`src/rtl/cpu_control_unit_if.sv`:
```
// Control-strobe bundle between cpu_control_unit (master) and the 4-bit datapath (slave).
interface cpu_control_unit_if;
    logic [15:0] instr;
    logic [1:0]  operato;
    logic        subtract;
    logic        reg_rw;
    logic        mem_rw;
    logic        wb_sel;
    logic        pc_inc;
    logic        pc_load;
    logic [3:0]  pc_target;
    logic [1:0]  rs1;
    logic [1:0]  rs2;
    logic [1:0]  rd;
    logic [3:0]  mem_addr;
    logic        halted;
    logic        illegal;

    modport master (
        input  instr,
        output operato, subtract, reg_rw, mem_rw, wb_sel, pc_inc, pc_load,
        output pc_target, rs1, rs2, rd, mem_addr, halted, illegal
    );

    modport slave (
        output instr,
        input  operato, subtract, reg_rw, mem_rw, wb_sel, pc_inc, pc_load,
        input  pc_target, rs1, rs2, rd, mem_addr, halted, illegal
    );
endinterface

```
`src/rtl/cpu_control_unit.sv`:
```
// Multi-cycle Moore control FSM for the 4-bit CPU datapath.
// Define CTRL_ILLEGAL_TRAP_EN to trap illegal opcodes into HALTED instead of skipping them.
module cpu_control_unit (
    input  logic                  clk,
    input  logic                  reset,
    input  logic                  start,
    cpu_control_unit_if.master    bus
);
    typedef enum logic [2:0] {
        StIdle, StFetch, StDecode, StExec, StMem, StWb, StHalted
    } state_e;

    localparam logic [3:0] OpAnd  = 4'd0;
    localparam logic [3:0] OpOr   = 4'd1;
    localparam logic [3:0] OpAdd  = 4'd2;
    localparam logic [3:0] OpSub  = 4'd3;
    localparam logic [3:0] OpSlt  = 4'd4;
    localparam logic [3:0] OpLd   = 4'd5;
    localparam logic [3:0] OpSt   = 4'd6;
    localparam logic [3:0] OpJmp  = 4'd7;
    localparam logic [3:0] OpHalt = 4'd15;

    state_e      state_q, state_d;
    logic [15:0] ir_q, ir_d;
    logic        illegal_q, illegal_d;
    logic [3:0]  opcode;
    logic        is_illegal;

    assign opcode     = ir_q[15:12];
    assign is_illegal = opcode[3] && (opcode != OpHalt);

    always_ff @(posedge clk) begin
        if (reset) begin
            state_q   <= StIdle;
            ir_q      <= '0;
            illegal_q <= 1'b0;
        end else begin
            state_q   <= state_d;
            ir_q      <= ir_d;
            illegal_q <= illegal_d;
        end
    end

    always_comb begin
        state_d      = state_q;
        ir_d         = ir_q;
        illegal_d    = illegal_q;
        bus.operato  = 2'd0;
        bus.subtract = 1'b0;
        bus.reg_rw   = 1'b1;
        bus.mem_rw   = 1'b1;
        bus.wb_sel   = 1'b0;
        bus.pc_inc   = 1'b0;
        bus.pc_load  = 1'b0;

        case (state_q)
            StIdle: begin
                if (start) state_d = StFetch;
            end
            StFetch: begin
                ir_d       = bus.instr;
                bus.pc_inc = 1'b1;
                state_d    = StDecode;
            end
            StDecode: begin
                if (opcode == OpHalt) begin
                    state_d = StHalted;
                end else if (is_illegal) begin
`ifdef CTRL_ILLEGAL_TRAP_EN
                    illegal_d = 1'b1;
                    state_d   = StHalted;
`else
                    state_d   = StFetch;
`endif
                end else begin
                    state_d = StExec;
                end
            end
            StExec: begin
                unique case (opcode)
                    OpAnd: begin bus.operato = 2'd0; state_d = StWb; end
                    OpOr:  begin bus.operato = 2'd1; state_d = StWb; end
                    OpAdd: begin bus.operato = 2'd2; state_d = StWb; end
                    OpSub: begin bus.operato = 2'd2; bus.subtract = 1'b1; state_d = StWb; end
                    OpSlt: begin bus.operato = 2'd3; state_d = StWb; end
                    OpLd, OpSt: begin bus.operato = 2'd2; state_d = StMem; end
                    OpJmp: begin bus.pc_load = 1'b1; state_d = StFetch; end
                    // DECODE never routes HALT or illegal opcodes here.
                    default: state_d = StFetch;
                endcase
            end
            StMem: begin
                bus.mem_rw = (opcode == OpLd);
                state_d    = (opcode == OpLd) ? StWb : StFetch;
            end
            StWb: begin
                bus.reg_rw = 1'b0;
                bus.wb_sel = (opcode == OpLd);
                state_d    = StFetch;
            end
            StHalted: state_d = StHalted;
            default:  state_d = StIdle;
        endcase
    end

    assign bus.pc_target = ir_q[11:8];
    assign bus.mem_addr  = ir_q[11:8];
    assign bus.rd        = ir_q[5:4];
    assign bus.rs2       = ir_q[3:2];
    assign bus.rs1       = ir_q[1:0];
    assign bus.halted    = (state_q == StHalted);
    assign bus.illegal   = illegal_q;
endmodule

```
`src/flat_wrapper.sv`:
```
// flat-port wrapper written by rule: the top's interface ports become plain ports
module cpu_control_unit_flat 
  (clk, reset, start, bus_instr, bus_operato, bus_subtract, bus_reg_rw, bus_mem_rw, bus_wb_sel, bus_pc_inc, bus_pc_load, bus_pc_target, bus_rs1, bus_rs2, bus_rd, bus_mem_addr, bus_halted, bus_illegal);
  cpu_control_unit_if bus_i ();
  input  logic clk;
  input  logic reset;
  input  logic start;
  input wire logic [$bits(bus_i.instr)-1:0] bus_instr;
  output wire logic [$bits(bus_i.operato)-1:0] bus_operato;
  output wire logic [$bits(bus_i.subtract)-1:0] bus_subtract;
  output wire logic [$bits(bus_i.reg_rw)-1:0] bus_reg_rw;
  output wire logic [$bits(bus_i.mem_rw)-1:0] bus_mem_rw;
  output wire logic [$bits(bus_i.wb_sel)-1:0] bus_wb_sel;
  output wire logic [$bits(bus_i.pc_inc)-1:0] bus_pc_inc;
  output wire logic [$bits(bus_i.pc_load)-1:0] bus_pc_load;
  output wire logic [$bits(bus_i.pc_target)-1:0] bus_pc_target;
  output wire logic [$bits(bus_i.rs1)-1:0] bus_rs1;
  output wire logic [$bits(bus_i.rs2)-1:0] bus_rs2;
  output wire logic [$bits(bus_i.rd)-1:0] bus_rd;
  output wire logic [$bits(bus_i.mem_addr)-1:0] bus_mem_addr;
  output wire logic [$bits(bus_i.halted)-1:0] bus_halted;
  output wire logic [$bits(bus_i.illegal)-1:0] bus_illegal;
  assign bus_i.instr = bus_instr;
  assign bus_operato = bus_i.operato;
  assign bus_subtract = bus_i.subtract;
  assign bus_reg_rw = bus_i.reg_rw;
  assign bus_mem_rw = bus_i.mem_rw;
  assign bus_wb_sel = bus_i.wb_sel;
  assign bus_pc_inc = bus_i.pc_inc;
  assign bus_pc_load = bus_i.pc_load;
  assign bus_pc_target = bus_i.pc_target;
  assign bus_rs1 = bus_i.rs1;
  assign bus_rs2 = bus_i.rs2;
  assign bus_rd = bus_i.rd;
  assign bus_mem_addr = bus_i.mem_addr;
  assign bus_halted = bus_i.halted;
  assign bus_illegal = bus_i.illegal;
  cpu_control_unit u_core (.clk(clk), .reset(reset), .start(start), .bus(bus_i));
endmodule
```
`config.mk`:
```
export PLATFORM = asap7
export DESIGN_NAME = cpu_control_unit_flat
export DESIGN_NICKNAME = d
export VERILOG_FILES = /design/src/rtl/cpu_control_unit_if.sv /design/src/rtl/cpu_control_unit.sv /design/src/flat_wrapper.sv
export SDC_FILE = /design/constraint.sdc
export NUM_CORES = 1
export LEC_CHECK = 0
export ABC_AREA = 1
export BUFFER_PORTS_ARGS = -buffer_cell BUFx2_ASAP7_75t_R
export CAP_MARGIN = 40
export CORE_ASPECT_RATIO = 0.8
export CORE_MARGIN = 3
export CORE_UTILIZATION = 45
export CORNER = BC
export DETAILED_ROUTE_END_ITERATION = 10
export GPL_TIMING_DRIVEN = 0
export PLACE_DENSITY_LB_ADDON = 0.3
export REMOVE_ABC_BUFFERS = 1
export SLEW_MARGIN = 20
export SYNTH_ARGS = -nofsm -noshare
export SYNTH_HDL_FRONTEND = slang
export SYNTH_SLANG_ARGS = --single-unit
```
`constraint.sdc`:
```
# times in ps, capacitances in fF
create_clock -name clk -period 130 [get_ports clk]
set_input_delay 26 -clock clk [delete_from_list [all_inputs] [get_ports clk]]
set_output_delay 26 -clock clk [all_outputs]
set_load 1 [all_outputs]
```
---- Yosys cells after proc, flatten, opt, wreduce, memory -nomap -nowiden ----
Index checks and enable logic that the tools add are counted.
operators by class
  equal/unequal tests ..................... 16
  mux-type cells .......................... 16
  reductions and logical operators ........ 6
operators by type and width
  cell                                                 count
  case mux 3 bit (7 select lines)                      1
  equality test 4 x 3 -> 1 bit, second input constant  4
  equality test 3 bit, second input constant           3
  2-to-1 mux 3 bit                                     3
  equality test 4 x 2 -> 1 bit, second input constant  2
  2-to-1 mux 1 bit                                     8
  equality test 3 x 2 -> 1 bit, second input constant  2
  case mux 2 bit (3 select lines)                      1
  case mux 3 bit (2 select lines)                      1
  OR reduction 5 bit                                   1
  equality test 4 x 1 -> 1 bit, second input constant  1
  equality test 4 bit, second input constant           1
  logical NOT 4 bit                                    1
  2-to-1 mux 2 bit                                     2
  inequality test 4 bit, second input constant         1
  OR reduction 4 bit                                   1
  equality test 3 x 1 -> 1 bit, second input constant  1
  logical NOT 3 bit                                    1
  inequality test 2 bit, second input constant         1
  OR reduction 2 bit                                   1
  logical AND 1 bit                                    1
storage, ports and cells
  register bits ........................... 19
  input bits .............................. 19
  output and inout port bits .............. 24
  logic and storage cells ................. 40

---- Logic depth before layout (Yosys ltp) ----
Gate-level depths: netlist of run 1.
  depth in word-level cells ............... 5
  gate-level depth with buffers ........... 7
  depth with buffers taken out ............ 6

---- Worst setup path after synthesis of run 1 ----
No wires, ideal clock.
  path type ............................... register to output
  from .................................... reg u_core.ir_q[13]
  to ...................................... out bus_operato[1]
  arrival ................................. 124.2 ps
  data required time ...................... 104.0 ps
  path slack .............................. -20.2 ps
  stages on the path, launching flop included .. 7
  path buffers ............................ 0
  cell sequence ........................... DFFHQNx1 > NOR2x1 > INVx1 > NAND2x1 > NAND2x1 > NAND2x1 > AOI21x1
between the ends
  cells in the longest elaborated chain, start to end .. 4
  elaborated cells on any way between the ends .. 9
  those cells by class .................... 6 x eq/ne; 2 x mux; 1 x reduce/logical
RTL lines
  element                                                                       line                    source
  start: declaration                                                            cpu_control_unit.sv:24  logic [15:0] ir_q, ir_d;
  start signal: assignment                                                      cpu_control_unit.sv:39  ir_q <= ir_d;
  equality test 4 x 2 -> 1 bit or equality test 4 x 3 -> 1 bit (tied branches)  cpu_control_unit.sv:80  unique case (opcode)
  OR reduction 4 bit (no line)                                                  --
  case mux 2 bit (3 select lines) *                                             cpu_control_unit.sv:80
  2-to-1 mux 2 bit *                                                            cpu_control_unit.sv:56  case (state_q)
  end: declaration                                                              flat_wrapper.sv:9       output wire logic [$bits(bus_i.operato)-1:0] bus_operato;
Mark *: on every way between the ends. The rest lies on a longest branch, timed or not.

---- Final worst setup path of run 1 ----
  from .................................... reg u_core.ir_q[13]
  to ...................................... out bus_operato[0]
Same word-level chain as after synthesis.

==> results of run 1 <==
state kept, by name (all words and copies together), names as in the netlist:
register and cells:
u_core.state_q 3, u_core.ir_q 14
where the power goes:
group | internal, mW | leakage (nW) | total, mW | switching (mW)
sequential | 0.239 | 3.05 | 0.261 | 0.0224
clock | 0.0411 | 0.174 | 0.103 | 0.0619
combinational | 0.153 | 12.2 | 0.287 | 0.134
total | 0.433 | 15.5 | 0.651 | 0.218
logic make-up after synthesis:
| group | count (synthesis) |
|---|---|
| buffers and inverters | 40 |
| AO/OA/AOI/OAI | 40 |
| AND/OR/NAND/NOR | 27 |
| flip-flops | 17 |
| other | 1 |
cell type report:
cell class	instances	area share
inverter	19	0.0448
multi-input combinational	68	0.343
timing repair buffer	76	0.317
sequential	17	0.232
tie	1	0.00200
clock buffer	4	0.0134
tap	36	0.0481
stage by stage:
stage / utilization / hold slack (ps) / power [mW] / TNS [ps]
final: 0.705 / 1.74 / 0.651 / -846
after global routing: 0.705 / 0.116 / 0.673 / -972
after CTS: 0.668 / 1.91 / 0.623 / -649
after detailed placement: 0.546 / 36.2 / 0.443 / -970
after global placement: 0.546 / 35.9 / 0.441 / -945
after floorplan: - / 20.7 / 0.389 / -657
worst max path at each step:
stage / startpoint / endpoint
global placement: u_core.state_q[2] / bus_pc_inc
detailed placement: u_core.state_q[2] / bus_pc_inc
global route: u_core.ir_q[13] / bus_operato[0]
floorplan: u_core.state_q[2] / u_core.ir_q[14]
CTS: u_core.ir_q[13] / bus_operato[0]
finish: u_core.ir_q[13] / bus_operato[0]
synth_stat cells:
master	n	area [um^2]
AND2x2_ASAP7_75t_R	4	0.350
NAND2x1_ASAP7_75t_R	8	0.700
BUFx4f_ASAP7_75t_R	1	0.117
OAI21x1_ASAP7_75t_R	16	1.87
TIELOx1_ASAP7_75t_R	1	0.0437
INVx4_ASAP7_75t_R	1	0.0875
INVx1_ASAP7_75t_R	17	0.744
NOR2x2_ASAP7_75t_R	2	0.292
INVx3_ASAP7_75t_R	1	0.0729
AO21x1_ASAP7_75t_R	2	0.175
NOR2x1_ASAP7_75t_R	8	0.700
AOI21x1_ASAP7_75t_R	19	2.22
NAND2x2_ASAP7_75t_R	1	0.146
DFFHQNx1_ASAP7_75t_R	17	4.96
OA21x2_ASAP7_75t_R	3	0.306
OR3x1_ASAP7_75t_R	1	0.0875
BUFx3_ASAP7_75t_R	2	0.175
AND3x1_ASAP7_75t_R	2	0.175
BUFx6f_ASAP7_75t_R	3	0.437
AND4x1_ASAP7_75t_R	1	0.102
BUFx2_ASAP7_75t_R	15	1.09
worst max-delay path: cells and delay by family, from the launching register on:
kind | cells | cell delay (ps)
simple gates | 2 | 30
buf+inv | 2 | 31
flops | 1 | 52
compound gates | 1 | 16
per-layer routing:
layer	GRT usage	vias to the layer above
M3	0.0668	63
M7	0	-
M2	0.0553	645
M4	0.0239	31
M1	-	498
M6	0	0
M5	0.0239	0
what timing repair did:
action                                  CTS  global route
gates cloned                              2             0
endpoints found under the setup margin   28            35
resized for setup                        32            12
hold buffers                              0             0
pin swaps                                23            16
setup buffers                            26            11
==> out/metrics.yaml, run 1 <==
floorplanning:
  io_pins: 43
  die_height_um: 11.1
  floorplan.rows: 18
  core_area_um2: 31.0
  floorplan.die.width_um: 12.4
  die-area_um2: 138
  start_util: 0.479
placement:
  place_inst: 179
  post_dp_cell_area_um2: 16.9
  place_congestion: 0.463
  post-place-ws_ps: -60.2
  hpwl_um: 274
  io_buffer_count: 39
critical_path:
  worst_ep_required_time_ps: 104
  critPathMaxStageDelay_ps: 52
  r2r_start: "u_core.state_q[2]"
  worst_path_slowest_cell: "DFFHQNx2_ASAP7_75t_R"
  endpoint_kind_of_the_worst_setup_timing_path: "output pin"
  worstReg2RegEnd: "u_core.ir_q[15]"
  reg2regPathDepth: 8
  start_kind: "flip-flop"
  regToRegSetupSlack_ps: -28
  timing.setup.critical_path_class: "reg2out"
  worst-endpoint-arrival_ps: 161
  chain_of_cells_forming_the_critical_path: "BUFx3 > AND2x2 > AND2x2 > OA21x2 > BUFx3"
  worst-path-max-fanout: 3
routing:
  detail_route.iter0.violations: 25
  route.detailed.drc: 0
  firstDrtPassIters: 2
  drtAntennaViolNets: 0
  wl_m2_um: 110
  wl_m3_um: 184
  via_count_of_the_routed_design: 1237
  postRouteWirelength_um: 392
  routed.top_layer: "M5"
  vias_per_cell: 5.60
  routed-wl-m4_um: 47
  wire_per_inst_um: 1.77
sta:
  final-max-slew-violation-count: 0
  pin_slew_with_the_least_headroom_to_its_limit_ps: 134
  hold_viol: 0
  timing.final.crit_period_ps: 187
  final.period_utilization: 1.44
  max_frequency_ghz: 5.34
  slew-limit-headroom: 0.580
  rsz0062_at_grt: "yes"
  final_setup_violation_count: 26
  finClkSkew_ps: 3.13
  layout_setup_ws_ps: -57.2
synth:
  synth_comb_area_leader: "compound AO/OA/AOI/OAI gates"
  synthesis.area_per_instance_um2: 0.119
  synth-compound-area-share: 0.307
  syn-cell-area_um2: 14.8
  yosysSeqAreaShare: 0.334
  ys_types: 21
  flops_latches_synth: 17
  synth_cells: 125
  post_synth_and_or_nand_nor_area_fraction: 0.172
  yosys_warnings: 1
  yosys.area_share.adder: 0
  post_synth_xor_area_fraction: 0
finish:
  multi_input_comb_area_um2: 7.49
  drive_above_1_share: 0.573
  filler_cell_count: 165
  antennaDiodeCount: 0
  area_delta_synth_final_pct: 47.1
  final_net_count: 205
  layout.cells.most_common: "BUFx2_ASAP7_75t_R"
  finish.instance_area_um2: 21.8
  final_cell_mix: "BUFx2_ASAP7_75t_R (34), BUFx3_ASAP7_75t_R (33), AOI21x1_ASAP7_75t_R (19)"
  stdcell_count: 221
  register_area_um2: 5.06
pwr:
  power_leakage_nw: 15.5
  power_density_over_cell_area_nw_per_um2: 29800
  worst_ir_drop_vdd_mv: 8.09
global_routing:
  grt_pass1_vias: 1178
  first_pass_grt_wire_length_um: 596
  global_route_usage_over_all_layers: 0.0344
  grt_overflow_total: 0
  grt_max_degree: 15
clock_tree:
  cts.root.buffer_cell: "BUFx2_ASAP7_75t_R"
  clock_tree.buffer_depth: 2
  htreeDepth: 1
  worst_setup_hold_path_clk_slew_ps: 23
  number_of_sinks_driven_by_the_clock_tree: 17
  tritoncts.num_buffers: 3
  worst_skew_pair.late_latency_ps: 33
  cts_tree: "done"
outcome:
  failed_checks: "setup timing"
  run_status: "finished, violations left"
run:
  timing.max_cap.violations: 0
min_path:
  hold_start: "reset"
  timing.hold.worst_path_depth: 2
  min_delay_worst_endpoint: "u_core.state_q[2]"
  worstHoldPathType: "in2reg"
Power figures use the tool's default switching activity.
==> run 2: changes to the inputs <==
--- a/config.mk
+++ b/config.mk
@@ -10,12 +10,13 @@
 export CAP_MARGIN = 40
 export CORE_ASPECT_RATIO = 0.8
 export CORE_MARGIN = 3
-export CORE_UTILIZATION = 45
+export CORE_UTILIZATION = 50
 export CORNER = BC
 export DETAILED_ROUTE_END_ITERATION = 10
 export GPL_TIMING_DRIVEN = 0
 export PLACE_DENSITY_LB_ADDON = 0.3
 export REMOVE_ABC_BUFFERS = 1
+export SKIP_LAST_GASP = 1
 export SLEW_MARGIN = 20
 export SYNTH_ARGS = -nofsm -noshare
 export SYNTH_HDL_FRONTEND = slang
==> constraint.sdc (replaced) <==
# times in ps, capacitances in fF
create_clock -name clk -period 210 [get_ports clk]
set_input_delay 42 -clock clk [delete_from_list [all_inputs] [get_ports clk]]
set_output_delay 42 -clock clk [all_outputs]
set_load 5 [all_outputs]
==> run 2 against run 1 <==
  * Die area shrank 4.9%
  * Critical endpoint unchanged
  * Clock-buffer cell count stayed put
  * Flip-flop and latch count did not move
  * Combinational power is 44% lower
  * Final area down 12%
  * The flow now finishes without violations
  * Highest routed layer unchanged
==> out/metrics.yaml, run 2 (synthesized netlist as in run 1, its figures left out) <==
outcome:
  run_status: "finished clean"
min_path:
  timing.hold.worst_path_depth: 2
  worstHoldPathType: "in2reg"
pwr:
  switching_power_mw: 0.149
  cellInternalPower_mw: 0.239
  power_leakage_nw: 12.2
  power.share.combinational: 0.418
  netSwitchingFraction: 0.383
  worst_ir_drop_vdd_mv: 4.38
  share_seq_of_total_power: 0.419
  power.share.clock: 0.164
  power_density_over_cell_area_nw_per_um2: 20100
  design_power_total_mw: 0.388
finish:
  area_delta_synth_final_pct: 30.0
  registers_with_the_most_flip_flops: "u_core.ir_q (14), u_core.state_q (3)"
  drive_above_1_share: 0.506
  layout.cells.most_common: "BUFx2_ASAP7_75t_R"
  final_cell_mix: "BUFx2_ASAP7_75t_R (41), AOI21x1_ASAP7_75t_R (19), INVx1_ASAP7_75t_R (16), OAI21x1_ASAP7_75t_R (16), BUFx3_ASAP7_75t_R (16)"
  final_net_count: 184
  antennaDiodeCount: 0
  largest-register: "u_core.ir_q"
  filler_cell_count: 145
  final_util: 0.695
  largest_register_ffs: 14
clock_tree:
  cts_hold_fix_bufs: 0
  clock_tree.buffer_depth: 2
  cts.root.buffer_cell: "BUFx2_ASAP7_75t_R"
  number_of_sinks_driven_by_the_clock_tree: 17
  worst_setup_hold_path_clk_slew_ps: 21
  cts_tree: "done"
  tritoncts.num_buffers: 3
  worst_skew_pair.late_latency_ps: 33
  htreeDepth: 1
sta:
  timing.final.crit_period_ps: 206
  rsz0062_at_grt: "yes"
  max_frequency_ghz: 4.86
  pin_slew_with_the_least_headroom_to_its_limit_ps: 130
  final_setup_violation_count: 0
  finClkSkew_ps: 2.23
  final.period_utilization: 0.981
  final-max-slew-violation-count: 0
  hold_viol: 0
  layout_setup_ws_ps: 4.08
  slew-limit-headroom: 0.595
placement:
  hpwl_um: 289
  post-place-ws_ps: -5.27
  place_congestion: 0.465
  io_buffer_count: 39
critical_path:
  worst-path-max-fanout: 4
  worst_path_slowest_cell: "DFFHQNx2_ASAP7_75t_R"
  worst-endpoint-arrival_ps: 164
  crit_buf_inv: 2
  worst_ep_required_time_ps: 168
  crit_cells: 5
  chain_of_cells_forming_the_critical_path: "BUFx3 > AND2x4 > AND2x2 > OA21x2 > BUFx6f"
  critPathTopFamily: "flip-flops"
  reg2regPathDepth: 6
  timing.setup.critical_path_class: "reg2out"
  critPathMaxStageDelay_ps: 53
  endpoint_kind_of_the_worst_setup_timing_path: "output pin"
  start_kind: "flip-flop"
routing:
  postRouteWirelength_um: 369
  route.detailed.drc: 0
  firstDrtPassIters: 4
  detail_route.iter0.violations: 10
  vias_per_cell: 5.54
  via_count_of_the_routed_design: 1097
  wire_per_inst_um: 1.86
  drtAntennaViolNets: 0
floorplanning:
  die_height_um: 10.9
  floorplan.die.width_um: 12.1
  io_pins: 43
  floorplan.rows: 17
  core_area_um2: 27.8
  start_util: 0.535
  die-area_um2: 131
global_routing:
  grt_max_degree: 16
  global_route_usage_over_all_layers: 0.0348
  grt_pass1_vias: 1133
  grt_overflow_total: 0
  first_pass_grt_wire_length_um: 576
run:
  timing.max_cap.violations: 0
==> run 2: power groups by stage <==
stage | registers [mW] | clock network [mW] | logic, mW
2_1_floorplan | 0.169 | 0 | 0.0945
3_3_place_gp | 0.170 | 0 | 0.126
3_5_place_dp | 0.170 | 0 | 0.127
4_1_cts | 0.162 | 0.0643 | 0.154
5_1_grt | 0.164 | 0.0670 | 0.169
6_report | 0.162 | 0.0634 | 0.162
==> run 2: routing by layer <==
| metal | track usage | part of all wire | vias up | routed length [um] |
|---|---|---|---|---|
| M7 | 0 | 0 | - | 0 |
| M6 | 0 | 0 | 0 | 0 |
| M5 | 0.0248 | 0.12 | 0 | 44 |
| M4 | 0.0313 | 0.15 | 25 | 55 |
| M3 | 0.0623 | 0.44 | 68 | 161 |
| M2 | 0.0553 | 0.29 | 548 | 108 |
| M1 | - | - | 456 | - |
==> run 2: worst paths after layout <==
check / start / endpoint / slack [ps]
setup reg to reg: u_core.state_q[2] / u_core.state_q[1] / 26
hold / removal: reset / u_core.state_q[2] / 20
setup / recovery: u_core.ir_q[13] / bus_operato[0] / 4
hold reg to reg: u_core.ir_q[11] / u_core.ir_q[11] / 36
==> run 2: cell type report <==
cell class | count | area (um^2) | area share
multi-input combinational | 68 | 7.61 | 0.395
sequential | 17 | 5.04 | 0.262
inverter | 19 | 0.919 | 0.0476
timing repair buffer | 55 | 4.39 | 0.228
clock buffer | 4 | 0.292 | 0.0151
tap | 34 | 0.991 | 0.0514
tie | 1 | 0.0437 | 0.00227
==> run 2: stage by stage <==
step / hold WS (ps) / std cells / instance area (um^2) / setup TNS [ps]
2_1_floorplan: 35.2 / 104 / 13.0 / 0
3_3_place_gp: 35.9 / 177 / 16.9 / -1.83
3_5_place_dp: 36.3 / 177 / 16.9 / -5.27
4_1_cts: 19.0 / 195 / 18.7 / 0
5_1_grt: 18.8 / 198 / 19.3 / -0.530
6_report: 19.7 / 198 / 19.3 / 0
==> run 2: repair_timing <==
| item | CTS | global route |
|---|---|---|
| pin swaps | 3 | 3 |
| setup buffers | 13 | 3 |
| gates resized for setup | 12 | 7 |
| gates cloned | 1 | 0 |
| endpoints found under the setup margin | 6 | 2 |
==> run 3: changes to the inputs <==
==> constraint.sdc (replaced) <==
# times in ps, capacitances in fF
create_clock -name clk -period 215 [get_ports clk]
set_input_delay 43 -clock clk [delete_from_list [all_inputs] [get_ports clk]]
set_output_delay 43 -clock clk [all_outputs]
set_load 5 [all_outputs]
==> run 3 against run 2 <==
  * Setup slack gained 0.62 ps
  * Clock-buffer cell count did not move
  * Cell count down 1.0%
  * Utilization is 1.5 points lower
  * Critical path depth is the same
  * Flip-flop and latch count is the same
  * Combinational power down 7%
  * Final area fell by 2.1%
  * Largest power group unchanged
==> out/metrics.yaml, run 3 (synthesized netlist as in run 1, its figures left out) <==
placement:
  place_congestion: 0.465
  post_dp_cell_area_um2: 16.9
  place_inst: 177
  io_buffer_count: 39
  hpwl_um: 289
finish:
  antennaDiodeCount: 0
  drive_above_1_share: 0.488
  finish.instance_area_um2: 18.9
  largest_register_ffs: 14
  final_net_count: 182
  largest-register: "u_core.ir_q"
  multi_input_comb_area_um2: 7.44
  area_delta_synth_final_pct: 27.2
  layout.cells.most_common: "BUFx2_ASAP7_75t_R"
  stdcell_count: 196
  registers_with_the_most_flip_flops: "u_core.ir_q (14), u_core.state_q (3)"
  register_area_um2: 5.04
  final_cell_mix: "BUFx2_ASAP7_75t_R (41), AOI21x1_ASAP7_75t_R (19), INVx1_ASAP7_75t_R (16), OAI21x1_ASAP7_75t_R (16), BUFx3_ASAP7_75t_R (15)"
  filler_cell_count: 146
clock_tree:
  number_of_sinks_driven_by_the_clock_tree: 17
  cts.root.buffer_cell: "BUFx2_ASAP7_75t_R"
  cts_tree: "done"
  worst_setup_hold_path_clk_slew_ps: 21
  tritoncts.num_buffers: 3
  worst_skew_pair.late_latency_ps: 33
  cts_hold_fix_bufs: 0
  htreeDepth: 1
  clock_tree.buffer_depth: 2
routing:
  detail_route.iter0.violations: 5
  wl_m2_um: 104
  drtAntennaViolNets: 0
  routed-wl-m4_um: 55
  vias_per_cell: 5.49
  route.detailed.drc: 0
  wl_m3_um: 155
  wire_per_inst_um: 1.83
  routed.top_layer: "M5"
  via_count_of_the_routed_design: 1077
  postRouteWirelength_um: 358
  firstDrtPassIters: 4
global_routing:
  grt_overflow_total: 0
  grt_max_degree: 16
  grt_pass1_vias: 1112
  first_pass_grt_wire_length_um: 564
  global_route_usage_over_all_layers: 0.0343
pwr:
  power_density_over_cell_area_nw_per_um2: 19600
  worst_ir_drop_vdd_mv: 4.26
  cellInternalPower_mw: 0.229
  power.share.combinational: 0.405
  netSwitchingFraction: 0.382
  switching_power_mw: 0.142
  power_leakage_nw: 11.6
  power.share.clock: 0.167
  share_seq_of_total_power: 0.428
  design_power_total_mw: 0.370
sta:
  finClkSkew_ps: 2.18
  slew-limit-headroom: 0.594
  timing.final.crit_period_ps: 210
  hold_viol: 0
  final_setup_violation_count: 0
  max_frequency_ghz: 4.76
  final-max-slew-violation-count: 0
  pin_slew_with_the_least_headroom_to_its_limit_ps: 130
  setup_tns_ps: 0
  final.period_utilization: 0.978
  rsz0062_at_grt: "no"
critical_path:
  worst_path_slowest_cell: "DFFHQNx2_ASAP7_75t_R"
  crit_path_start: "u_core.ir_q[13]"
  critPathMaxStageDelay_ps: 52
  start_kind: "flip-flop"
  worst-endpoint-arrival_ps: 167
  r2r_start: "u_core.state_q[2]"
  chain_of_cells_forming_the_critical_path: "BUFx3 > AND2x2 > AND2x2 > OA21x2 > BUFx3"
  endpoint_kind_of_the_worst_setup_timing_path: "output pin"
  timing.setup.critical_path_class: "reg2out"
  worst_ep_required_time_ps: 172
  worst-path-max-fanout: 4
min_path:
  hold_start: "reset"
  worstHoldPathType: "in2reg"
floorplanning:
  floorplan.die.width_um: 12.1
  start_util: 0.535
  die-area_um2: 131
  die_height_um: 10.9
  io_pins: 43
  floorplan.rows: 17
  core_area_um2: 27.8
outcome:
  run_status: "finished clean"
run:
  timing.max_cap.violations: 0
==> run 3: cell types whose count changed in the layout (fill, tap and decap cells not counted) <==
cell | previous run | this run
AND2x2_ASAP7_75t_R | 2 | 3
AND2x4_ASAP7_75t_R | 2 | 1
BUFx3_ASAP7_75t_R | 16 | 15
BUFx6f_ASAP7_75t_R | 2 | 1
NAND2x1_ASAP7_75t_R | 6 | 7
NAND2x2_ASAP7_75t_R | 4 | 3
NOR2x1_ASAP7_75t_R | 6 | 7
NOR2x2_ASAP7_75t_R | 4 | 3
==> run 3: power groups by stage <==
stage / Sequential, mW / Combinational, mW / Clock (mW)
floorplan: 0.165 / 0.0923 / 0
global placement: 0.166 / 0.123 / 0
detailed placement: 0.166 / 0.124 / 0
CTS: 0.158 / 0.148 / 0.0629
global route: 0.160 / 0.157 / 0.0654
finish: 0.159 / 0.150 / 0.0618
==> run 3: what timing repair did <==
item	in CTS	in global routing
pin swaps	3	2
setup buffers	11	3
cloned	1	0
resized for setup	10	4
setup endpoints to repair	5	3
==> run 3: per-stage QoR <==
| stage | setup slack (ps) | hold slack, ps | utilization |
|---|---|---|---|
| finish | 4.70 | 21.0 | 0.680 |
| CTS | 0.152 | 20.0 | 0.667 |
| global placement | 2.17 | 35.9 | 0.607 |
| detailed placement | -1.27 | 36.3 | 0.607 |
| global route | 0.0775 | 19.8 | 0.680 |
| floorplan | 10.5 | 35.2 | - |
==> run 3: worst paths after layout <==
kind,end,slack [ps],cells past startpoint
setup reg to reg,u_core.state_q[1],31,6
hold reg to reg,u_core.ir_q[11],36,1
hold / removal,u_core.state_q[2],21,2
setup / recovery,bus_operato[0],5,5
==> run 3: cell type report <==
| class | instances | area share |
|---|---|---|
| multi-input cells | 68 | 0.394 |
| flip-flops and latches | 17 | 0.267 |
| repair buffers | 53 | 0.220 |
| well taps | 34 | 0.0525 |
| inverters | 19 | 0.0486 |
| clock buffers | 4 | 0.0154 |
| tie cells | 1 | 0.00232 |
==> run 3: layer usage <==
| metal | vias up | global-route usage |
|---|---|---|
| M1 | 452 | - |
| M2 | 534 | 0.0540 |
| M3 | 66 | 0.0618 |
| M4 | 25 | 0.0310 |
| M5 | 0 | 0.0242 |
| M6 | 0 | 0 |
| M7 | - | 0 |
==> run 3: worst max-delay path: cells and delay by family (launching register included) <==
family,cells,cell delay [ps]
AOI/OAI and AO/OA,1,16
buffers and inverters,2,35
DFF,1,52
and+or+nand+nor,2,30
